**config.mk**
```make
export PLATFORM = ihp-sg13g2
export DESIGN_NAME = pipe_hazard_ctrl
export DESIGN_NICKNAME = d
export VERILOG_FILES = /design/src/rtl/pipe_hazard_ctrl.sv
export SDC_FILE = /design/constraint.sdc
export NUM_CORES = 1
export LEC_CHECK = 0
export ABC_AREA = 1
export BUFFER_PORTS_ARGS = -buffer_cell sg13g2_buf_2
export CAP_MARGIN = 10
export CORE_AREA = 20 20 224 126
export CTS_CLUSTER_SIZE = 7
export DETAILED_ROUTE_END_ITERATION = 12
export DIE_AREA = 0 0 244 146
export PLACE_DENSITY_LB_ADDON = 0.05
export SLEW_MARGIN = 40
export SYNTH_ARGS = -nofsm -noshare
export SYNTH_HDL_FRONTEND = slang
export SYNTH_SLANG_ARGS = --single-unit
export TNS_END_PERCENT = 50
```
**constraint.sdc**
```tcl
create_clock -name i_clk -period 7.3 [get_ports i_clk]
set_input_delay 1.095 -clock i_clk [delete_from_list [all_inputs] [get_ports i_clk]]
set_output_delay 1.095 -clock i_clk [all_outputs]
set_load 0.01 [all_outputs]
```
**src/rtl/pipe_hazard_ctrl.sv**
```systemverilog
// Pipeline hazard sequencer for the 5-stage F/D/E/M/W integer pipeline.
// Resolves stall/flush controls from data-bus waits, multi-cycle execute,
// EX-stage redirects and load-use hazards. It also owns the fetch-redirect
// drain FSM and two performance counters.
module pipe_hazard_ctrl #(
    parameter int unsigned PC_W  = 64,
    parameter int unsigned REG_W = 5,
    parameter int unsigned CNT_W = 32
) (
    input  logic             i_clk,
    input  logic             i_reset,
    input  logic             i_ibus_busy,
    input  logic             i_dbus_busy,
    input  logic             i_ex_busy,
    input  logic             i_ex_valid,
    input  logic             i_ex_is_load,
    input  logic [REG_W-1:0] i_ex_dst,
    input  logic             i_id_valid,
    input  logic [REG_W-1:0] i_id_rs1,
    input  logic [REG_W-1:0] i_id_rs2,
    input  logic             i_id_use_rs1,
    input  logic             i_id_use_rs2,
    input  logic             i_redirect_req,
    input  logic [PC_W-1:0]  i_redirect_pc,
    output logic             o_stall_f,
    output logic             o_stall_d,
    output logic             o_stall_e,
    output logic             o_stall_m,
    output logic             o_flush_d,
    output logic             o_flush_e,
    output logic             o_flush_m,
    output logic             o_pc_load,
    output logic [PC_W-1:0]  o_pc_target,
    output logic             o_drop_fetch,
    output logic [CNT_W-1:0] o_stall_cnt,
    output logic [CNT_W-1:0] o_flush_cnt
);

    typedef enum logic [0:0] {StIdle, StDrain} state_e;

    state_e          r_state;
    state_e          w_state_nxt;
    logic [PC_W-1:0] r_target;
    logic [PC_W-1:0] w_target_nxt;

    logic [CNT_W-1:0] r_stall_cnt;
    logic [CNT_W-1:0] r_flush_cnt;

    logic w_p1_dbus;
    logic w_p2_exbusy;
    logic w_redir_acc;
    logic w_load_use_raw;
    logic w_load_use;
    logic w_in_drain;

    // Priority decode of the four hazard sources.
    always_comb begin
        w_p1_dbus      = i_dbus_busy;
        w_p2_exbusy    = !i_dbus_busy && i_ex_busy;
        w_redir_acc    = !i_dbus_busy && !i_ex_busy && i_redirect_req && i_ex_valid;
        w_load_use_raw = i_ex_valid && i_ex_is_load && (i_ex_dst != '0) && i_id_valid &&
                         ((i_id_use_rs1 && (i_id_rs1 == i_ex_dst)) ||
                          (i_id_use_rs2 && (i_id_rs2 == i_ex_dst)));
        // A redirect kills the D instruction anyway, so load-use is moot.
        w_load_use     = w_load_use_raw && !i_dbus_busy && !i_ex_busy && !w_redir_acc;
        w_in_drain     = (r_state == StDrain);
    end

    // Per-stage stall and bubble controls.
    always_comb begin
        o_stall_f = w_p1_dbus || w_p2_exbusy || w_load_use;
        o_stall_d = w_p1_dbus || w_p2_exbusy || w_load_use;
        o_stall_e = w_p1_dbus || w_p2_exbusy;
        o_stall_m = w_p1_dbus;
        // While draining, keep D empty; a frozen pipeline takes no flushes.
        o_flush_d = !w_p1_dbus && (w_redir_acc || w_in_drain);
        o_flush_e = w_redir_acc || w_load_use;
        o_flush_m = w_p2_exbusy;
    end

    // Fetch-redirect FSM: next state, saved target and PC load outputs.
    always_comb begin
        w_state_nxt  = r_state;
        w_target_nxt = r_target;
        o_pc_load    = 1'b0;
        o_pc_target  = '0;
        o_drop_fetch = 1'b0;
        unique case (r_state)
            StIdle: begin
                if (w_redir_acc) begin
                    if (i_ibus_busy) begin
                        w_state_nxt  = StDrain;
                        w_target_nxt = i_redirect_pc;
                    end else begin
                        o_pc_load   = 1'b1;
                        o_pc_target = i_redirect_pc;
                    end
                end
            end
            StDrain: begin
                // The wrong-path response returning now is always discarded.
                o_drop_fetch = !i_ibus_busy;
                if (w_redir_acc) begin
                    // A newer redirect wins, even in the exit cycle.
                    w_target_nxt = i_redirect_pc;
                end else if (!i_ibus_busy) begin
                    o_pc_load   = 1'b1;
                    o_pc_target = r_target;
                    w_state_nxt = StIdle;
                end
            end
            default: begin
                w_state_nxt = StIdle;
            end
        endcase
    end

    // FSM state and saved redirect target.
    always_ff @(posedge i_clk or posedge i_reset) begin
        if (i_reset) begin
            r_state  <= StIdle;
            r_target <= '0;
        end else begin
            r_state  <= w_state_nxt;
            r_target <= w_target_nxt;
        end
    end

    // Performance counters, wrapping naturally.
    always_ff @(posedge i_clk or posedge i_reset) begin
        if (i_reset) begin
            r_stall_cnt <= '0;
            r_flush_cnt <= '0;
        end else begin
            r_stall_cnt <= r_stall_cnt + {{(CNT_W-1){1'b0}}, o_stall_f};
            r_flush_cnt <= r_flush_cnt + {{(CNT_W-1){1'b0}}, w_redir_acc};
        end
    end

    assign o_stall_cnt = r_stall_cnt;
    assign o_flush_cnt = r_flush_cnt;

endmodule

```
==> results.yml, run 1 <==
critical_path:
  cp_slowest_stage_delay_ps: 340
  rrSetupSlack_ps: 4330
  crit_arrival_ps: 2980
  critPathRequiredTime_ps: 6200
  r2r_start: "o_flush_cnt[0]$_DFF_PP0_"
  criticalPathCategory: "primary input to output port"
  cp-start-kind: "primary input"
  r2r-end: "o_flush_cnt[31]$_DFF_PP0_"
  r2r_cells: 15
  path_cells: "buf_2 -> nor2_2 -> inv_1 -> nor2b_1 -> nand2_1 -> nor2b_1 -> buf_1 -> buf_1 -> buf_1 -> buf_1 -> nand2_1 -> o21ai_1 -> buf_2"
  crit_top_cell: "buf_1"
  crit_fanout: 8
  crit_slowest_cell: "nor2b_1"
  crit_path_end_kind: "output port"
  critPathLaunch: "i_dbus_busy"
floorplan:
  core_um2: 20800
  die_y_um: 146
  num_tap_cells: 0
  dieWidth_um: 244
  dieArea_um2: 35600
  rows: 27
  initial_utilization_pct: 54.4
  ioPinCount: 227
cts:
  cts_tree: "built"
  cts-resized-gates: 0
  path_clk_slew_ps: 20
  cts_hold_buffers: 0
  cts-htree-levels: 5
  post_cts.repair.setup_buffers: 0
  clkLatencyLatePin_ps: 360
  cts_root_buffer: "buf_8"
  cts_made_buffers: 49
  clk_path_buf_depth: 3
  cts.sinks: 129
min_path:
  whs_path_depth: 1
  hp-start: "o_flush_cnt[10]$_DFF_PP0_"
  hold_path_end: "o_flush_cnt[10]$_DFF_PP0_"
  holdCritPathClass: "register to register"
timing:
  rsz0062_at_grt: "no"
  slew_viol_final: 0
  fin_crit_ps: 4080
  setup_tns_ps: 0
  hold_viol: 0
  setup-violations-final: 0
  drv_fanout: 1
  maxSlewHeadroom_pct: 86.3
  fmax_mhz: 245
  skew_ps: 6.64
  worst_slew_pin_slew_ps: 344
  min_period_over_period_pct: 55.9
  whs_ps: 289
yosys:
  synth_cells: 723
  ys_ff_latch: 129
  synth_nets: 813
  ys_seq_area_share_pct: 55.9
  syn_avg_cell_area_um2: 15.6
  synth-warning-count: 1
  synth_cell_types: 18
  syn_area_um2: 11300
status:
  status: "complete, but fails checks"
  violations: "fanout limit"
run:
  cap_violations: 0
power:
  peakVddDrop_mv: 2.95
  leakagePower_nw: 467
  powerDensity_nw_per_um2: 149
global_routing:
  grt.busiest_layer: "Metal2"
  antenna_found_initial: 0
  grt_pass1_wl_um: 41700
  grtUsagemetal3_pct: 16.1
  grt_start_max_net_pins: 17
  grt_pass1_vias: 6052
  grt_overflow: 0
  grtUsageTotal_pct: 10.1
  grtUsagemetal4_pct: 0.110
  grt.metal2_usage_pct: 25.2
placed_design:
  portBuffers: 226
  post-dp-hpwl_um: 21900
  place_congestion: 0.582
  dp.cells: 979
routing:
  drc_errors: 0
  via_per_inst: 5.67
  vias: 5836
  dr.first_iter.drc_count: 307
  routedWlPerCell_um: 26.7
  ant_nets: 0
  dr.pass1.iters: 4
  wirelength_um: 27400
finish:
  finalNonFillerCells: 1029
  antennaDiodeCount: 0
  register_area_um2: 6320
  syn_to_final_growth_pct: 33.4
  nFillCells: 974
  multiInputGateArea_um2: 4170
  finalNetCount: 1120
  final_layout_size_suffix_gt1_share_pct: 28.0
-- cell families (layout without fill, tap and decap cells) --
logic type                count (synthesis)  after routing  share of synthesized area, %
AOI/OAI and AO/OA                       142            142                          11.4
buffers and inverters                   140            446                          7.22
DFF                                     129            129                          55.9
xor gates and xnor gates                 52             52                          6.68
and+or+nand+nor                         260            260                          18.8
-- layer usage --
metal   vias up  part of all wire [%]  routed length, um
Metal2     2731                    54              14800
Metal4        0                   2.1                574
Metal3      113                    44              12100
Metal1     2992                     -                  -
Metal5        -                     0                  0
-- power breakdown --
group          internal, W  total [W]  switching [W]
clock network     0.000648   0.000916       0.000267
logic            0.0000846   0.000197       0.000112
registers          0.00110    0.00114      0.0000352
total              0.00184    0.00225       0.000414
-- cells in the mapped netlist --
cell type  count  area [um^2]
a21oi_1        9         81.6
xor2_1        18          261
inv_1        110          599
nor3_1         6         54.4
nand3_1       14          127
nor2_1        24          174
nor3_2        11          180
nor2b_1       16          145
nor4_1         1         10.9
nand4_1       14          152
buf_1         30          218
o21ai_1      132         1200
xnor2_1       34          494
nand2_1      168         1220
a21o_1         1         12.7
nand2b_1       4         36.3
nor2_2         2         21.8
dfrbpq_1     129         6320
-- per-stage QoR --
step	power, W	area (um^2)	utilization [%]	setup WS, ps
final	0.00225	15100	72.6	3220
after detailed placement	0.00134	13600	65.3	3250
after global routing	0.00232	15100	72.6	3000
after CTS	0.00226	15100	72.6	3230
after global placement	0.00133	13600	65.3	3400
after floorplan	0.00125	11300	-	3790
-- worst max-delay path, delay by kind of cell --
kind | cells | cell delay, ps
compound gates | 1 | 50
buf+inv | 7 | 1050
simple gates | 5 | 800
-- worst max path at each step --
stage	slack, ps	cells past startpoint	end
finish	3220	13	o_pc_target[49]
global route	3000	13	o_pc_target[46]
CTS	3230	13	o_pc_target[46]
detailed placement	3250	13	o_pc_target[46]
global placement	3400	17	o_flush_cnt[31]$_DFF_PP0_
floorplan	3790	1	o_flush_cnt[0]$_DFF_PP0_
-- sequential cells by signal, indices dropped and copies added (netlist names) --
register	cells
r_state	1
r_target	64
o_flush_cnt	32
o_stall_cnt	32
-- layout make-up --
class,count,area share [%]
clock buffers,49,9.97
multi-input cells,454,27.6
clock inverters,1,0.0361
inverters,110,3.97
repair buffers,286,16.5
flip-flops and latches,129,41.9
-- placed cells by master, fill, tap and decap left out, drive strengths merged --
master and instances:
xor2 18, nand3 14, nor3 17, a21o 1
o21ai 132, inv 111, nor2b 16, xnor2 34
dfrbpq 129, nand2b 4, a21oi 9, nand2 168
nor4 1, nor2 26, buf 335, nand4 14
Note: power is estimated with default switching activity, not from simulation.
==> inputs of run 2 (changes only) <==
ABC_AREA = 0   (was 1)
CORE_AREA = 20 20 229 128   (was 20 20 224 126)
DIE_AREA = 0 0 249 148   (was 0 0 244 146)
clock period = 4.2 ns   (was 7.3 ns; I/O delays follow)
==> results.yml, run 2 <==
global_routing:
  grt_pass1_vias: 5317
  grt_overflow: 0
  grt_start_max_net_pins: 17
  antenna_found_initial: 0
  grt_pass1_wl_um: 37400
  grtUsageTotal_pct: 8.81
finish:
  antennaDiodeCount: 0
  syn_to_final_growth_pct: 33.0
  final_cell_mix: "buf_2, dfrbpq_1, inv_1, a22oi_1, mux2_1"
  final_layout_size_suffix_gt1_share_pct: 32.3
  finalNetCount: 954
  top_register: "r_target"
  final_common_cell: "buf_2"
  nFillCells: 982
  final_core_util_pct: 69.7
  largest_register_ffs: 64
cts:
  cts_hold_buffers: 0
  cts_made_buffers: 49
  clk_path_buf_depth: 3
  cts_tree: "built"
  post_cts.repair.setup_buffers: 0
  cts-resized-gates: 0
  cts.sinks: 129
  cts-htree-levels: 5
  path_clk_slew_ps: 20
  clkLatencyLatePin_ps: 370
  cts_root_buffer: "buf_8"
yosys:
  synth_nets: 658
  synth_common_cells: "dfrbpq_1, inv_1, a22oi_1"
  synthMostInstantiatedCell: "dfrbpq_1"
  syn_avg_cell_area_um2: 19.7
  ys_seq_area_share_pct: 56.6
  yosys_most_used_dff: "dfrbpq_1"
  syn_area_um2: 11200
  ys_ff_latch: 129
  synth_cell_types: 28
  synth_top_cell_by_area: "dfrbpq_1"
  synth_cells: 568
  synthTopCellsByArea: "dfrbpq_1, mux2_1, xnor2_1, a22oi_1, inv_1"
  netlist.area_leader.share_pct: 56.6
  synth-warning-count: 1
placed_design:
  post-dp-hpwl_um: 19600
  place_congestion: 0.524
  portBuffers: 226
timing:
  drv_fanout: 1
  worst_slew_pin_slew_ps: 528
  min_period_over_period_pct: 69.3
  rsz0062_at_grt: "no"
  setup_tns_ps: 0
  fin_crit_ps: 2910
  slew_viol_final: 0
  hold_viol: 0
  maxSlewHeadroom_pct: 79.0
  setup-violations-final: 0
  fmax_mhz: 344
  skew_ps: 8.94
routing:
  wirelength_um: 24900
  dr.pass1.iters: 4
  vias: 4962
  dr.first_iter.drc_count: 252
  ant_nets: 0
  routedWlPerCell_um: 28.8
  via_per_inst: 5.75
  drc_errors: 0
power:
  leakagePower_nw: 521
  pwr-share-seq_pct: 51.8
  peakVddDrop_mv: 4.38
  pwr-share-clk_pct: 40.8
  netSwitchingFraction_pct: 16.9
  pwr-share-comb_pct: 7.4
  p_switching_w: 0.000652
  powerDensity_nw_per_um2: 259
  intPower_w: 0.00320
critical_path:
  crit_path_end_kind: "output port"
  crit_fanout: 8
  critPathRequiredTime_ps: 3570
  criticalPathCategory: "primary input to output port"
  crit_arrival_ps: 2280
  critPathLaunch: "i_dbus_busy"
  r2r_start: "o_flush_cnt[0]$_DFF_PP0_"
  cp-start-kind: "primary input"
min_path:
  hp-start: "o_stall_cnt[31]$_DFF_PP0_"
  holdCritPathClass: "register to register"
floorplan:
  rows: 27
  num_tap_cells: 0
  ioPinCount: 227
  dieArea_um2: 36900
  dieWidth_um: 249
  initial_utilization_pct: 52.4
  core_um2: 21300
  die_y_um: 148
status:
  violations: "fanout limit"
  status: "complete, but fails checks"
run:
  cap_violations: 0
[run 2: changes by cell type in the layout (fill, tap and decap cells not counted), moves of 8 or more]
cell / delta
mux2_1: +64
xnor2_1: +20
o21ai_1: -127
nand2_1: -153
nand3_1: +8
nor2_1: -16
and2_1: +11
nor3_2: -9
nand4_1: +11
nor2b_1: -14
inv_1: -32
a22oi_1: +65
[run 2: layout make-up]
type | count | area [um^2] | area share, %
clock inverters | 1 | 5.44 | 0.0366
inverters | 78 | 425 | 2.86
flip-flops and latches | 129 | 6320 | 42.5
multi-input cells | 327 | 4170 | 28.1
repair buffers | 279 | 2430 | 16.4
clock buffers | 49 | 1500 | 10.1
[run 2: power groups by stage]
stage	clock network, W	logic, W	registers, W
floorplan	0	0.000157	0.00201
global placement	0	0.000285	0.00200
detailed placement	0	0.000287	0.00201
CTS	0.00159	0.000292	0.00200
global route	0.00165	0.000316	0.00201
finish	0.00157	0.000287	0.00200
[run 2: per-stage QoR]
step	std cells	worst slack, ps	hold slack (ps)	total power, W	area, um^2
2_1_floorplan	568	1160	286	0.00216	11200
3_3_place_gp	813	1340	273	0.00229	13300
3_5_place_dp	813	1290	277	0.00229	13300
4_1_cts	863	1280	283	0.00388	14900
5_1_grt	863	1080	297	0.00398	14900
6_report	863	1290	280	0.00385	14900
[run 2: kinds of logic (layout without fill, tap and decap cells)]
kind of cell    Yosys count  after routing  synth area share (%)
simple gates            117            117                  10.4
buf+inv                 112            407                  6.09
compound gates           73             73                  6.97
mux                      64             64                  10.4
flops                   129            129                  56.6
xor+xnor                 73             73                  9.49
[run 2: final timing paths]
path	slack, ps	to	cells after the start
setup / recovery	1290	o_pc_target[26]	10
hold / removal	280	o_stall_cnt[31]$_DFF_PP0_	1
setup reg to reg	2310	o_flush_cnt[16]$_DFF_PP0_	6
hold reg to reg	280	o_stall_cnt[31]$_DFF_PP0_	1
max in group asynchronous	2770	r_target[45]$_DFFE_PP0P_	6
min in group asynchronous	540	r_target[17]$_DFFE_PP0P_	2
[run 2: routing by layer]
| metal | routed length, um | part of all wire [%] | global-route usage [%] |
|---|---|---|---|
| Metal3 | 9640 | 39 | 12.9 |
| Metal4 | 339 | 1.4 | 0.145 |
| Metal2 | 14900 | 60 | 23.5 |
| Metal5 | 0 | 0 | 0 |
[run 2: critical path, stage by stage]
cell and delay (ps):
buf_2 70, nor2_2 110, nand3_1 260, nor3_1 360
buf_1 230, buf_1 190, buf_1 200, a22oi_1 110
inv_1 50, buf_2 80
==> inputs of run 3 (changes only) <==
ABC_AREA = 1   (was 0)
CORE_AREA = 20 20 230 129   (was 20 20 229 128)
DIE_AREA = 0 0 250 149   (was 0 0 249 148)
clock period = 2.82 ns   (was 4.2 ns; I/O delays follow)
==> results.yml, run 3 (synthesis gave the netlist of run 1 again) <==
timing:
  skew_ps: 5.85
  setup-violations-final: 0
  fin_crit_ps: 2600
  setup_tns_ps: 0
  rsz0062_at_grt: "yes"
  whs_ps: 233
  worst_slew_pin_slew_ps: 404
  worst_slack_ps: 218
  min_period_over_period_pct: 92.3
  hold_viol: 0
  fmax_mhz: 384
  slew_viol_final: 0
  maxSlewHeadroom_pct: 83.9
  drv_fanout: 1
critical_path:
  crit_slowest_cell: "dfrbpq_1"
  criticalPathCategory: "register to register"
  cp-start-kind: "register"
  crit_path_end_kind: "register"
  path_cells: "nand4_1 -> buf_1 -> nor3_2 -> nand4_1 -> buf_2 -> nor3_2 -> nand4_1 -> buf_1 -> nor3_2 -> nand4_1 -> nor3_2 -> nand3_1 -> nor3_2 -> nand3_1 -> nor3_1 -> nand3_1 -> nand2_1"
  crit_arrival_ps: 2840
  cp_slowest_stage_delay_ps: 210
  crit_fanout: 4
  crit_top_cell: "nor3_2"
  critPathRequiredTime_ps: 3060
routing:
  metal4_length_um: 488
  via_per_inst: 5.52
  dr_wl_metal3_um: 11800
  dr.pass1.iters: 4
  wl_metal2_um: 15200
  wirelength_um: 27500
  ant_nets: 0
  dr.first_iter.drc_count: 250
  drc_errors: 0
  vias: 5793
  routedWlPerCell_um: 26.2
finish:
  final_cell_mix: "buf_2, nand2_1, o21ai_1, dfrbpq_1, inv_1"
  top_register: "r_target"
  final_layout_size_suffix_gt1_share_pct: 28.6
  syn_to_final_growth_pct: 35.0
  finalNetCount: 1140
  final_common_cell: "buf_2"
  final_core_util_pct: 68.7
  nFillCells: 1094
  largest_register_ffs: 64
  antennaDiodeCount: 0
status:
  violations: "fanout limit"
  status: "complete, but fails checks"
cts:
  path_clk_slew_ps: 20
  cts_hold_buffers: 0
  cts_made_buffers: 49
  cts-htree-levels: 5
  cts_tree: "built"
  clk_path_buf_depth: 3
  cts.sinks: 129
  cts_root_buffer: "buf_8"
  clkLatencyLatePin_ps: 360
power:
  leakagePower_nw: 545
  powerDensity_nw_per_um2: 382
  total_power_w: 0.00582
  peakVddDrop_mv: 3.46
run:
  cap_violations: 0
floorplan:
  rows: 28
  dieWidth_um: 250
  core_um2: 22200
  ioPinCount: 227
  dieArea_um2: 37300
  num_tap_cells: 0
  die_y_um: 149
  initial_utilization_pct: 50.9
placed_design:
  place_ws_ps: -245
  post-dp-hpwl_um: 22400
  place_congestion: 0.570
  portBuffers: 226
global_routing:
  antenna_found_initial: 0
  grt_pass1_wl_um: 42200
  grt_start_max_net_pins: 17
  grtUsageTotal_pct: 9.79
  grt_overflow: 0
  grt_pass1_vias: 6115
min_path:
  holdCritPathClass: "primary input to register"
[run 3: cell types whose count changed in the layout (fill, tap and decap cells not counted), sizes merged, moves of 20 or more]
cell,previous run,this run
buf,328,355
inv,79,111
mux2,64,0
nand2,15,168
a22oi,65,0
o21ai,5,132
xnor2,54,34
[run 3: cell type report]
| class | count | area, um^2 | area share, % |
|---|---|---|---|
| Multi-Input combinational cell | 454 | 4170 | 27.4 |
| Clock buffer | 49 | 1500 | 9.86 |
| Timing Repair Buffer | 306 | 2650 | 17.4 |
| Inverter | 110 | 601 | 3.94 |
| Clock inverter | 1 | 5.44 | 0.0357 |
| Sequential cell | 129 | 6320 | 41.4 |
[run 3: timing repair]
action | 4_1_cts | 5_1_grt
hold endpoints to repair | 0 | 0
setup endpoints to repair | 0 | 6
setup buffers | 0 | 5
resized for setup | 0 | 1
[run 3: path summary, 6_finish.rpt]
kind | start | endpoint | slack (ps) | cells past startpoint
max | o_flush_cnt[0]$_DFF_PP0_ | o_flush_cnt[31]$_DFF_PP0_ | 220 | 17
min | i_redirect_pc[4] | r_target[4]$_DFFE_PP0P_ | 230 | 3
max reg2reg | o_flush_cnt[0]$_DFF_PP0_ | o_flush_cnt[31]$_DFF_PP0_ | 220 | 17
min reg2reg | o_flush_cnt[28]$_DFF_PP0_ | o_flush_cnt[28]$_DFF_PP0_ | 290 | 1
max in group asynchronous | i_reset | r_target[2]$_DFFE_PP0P_ | 1720 | 5
min in group asynchronous | i_reset | o_flush_cnt[6]$_DFF_PP0_ | 340 | 2
[run 3: where the power goes]
group	switching, W	internal (W)	total, W
Combinational	0.000289	0.000221	0.000510
Sequential	0.0000901	0.00286	0.00295
Clock	0.000688	0.00168	0.00237
[run 3: critical path, delay by kind of cell, from the launching register on]
family / cells / cell delay (ps)
DFF: 1 / 210
buffers and inverters: 3 / 400
and+or+nand+nor: 14 / 1870
[run 3: per-stage QoR]
stage	area, um^2	instances
after global routing	15300	1049
after global placement	13700	994
final	15300	1049
after floorplan	11300	723
after CTS	15200	1044
after detailed placement	13700	994
[run 3: per-layer routing]
| layer | global-route usage, % | part of all wire [%] |
|---|---|---|
| Metal4 | 0.0602 | 1.8 |
| Metal5 | 0 | 0 |
| Metal2 | 24.8 | 55 |
| Metal3 | 15.4 | 43 |
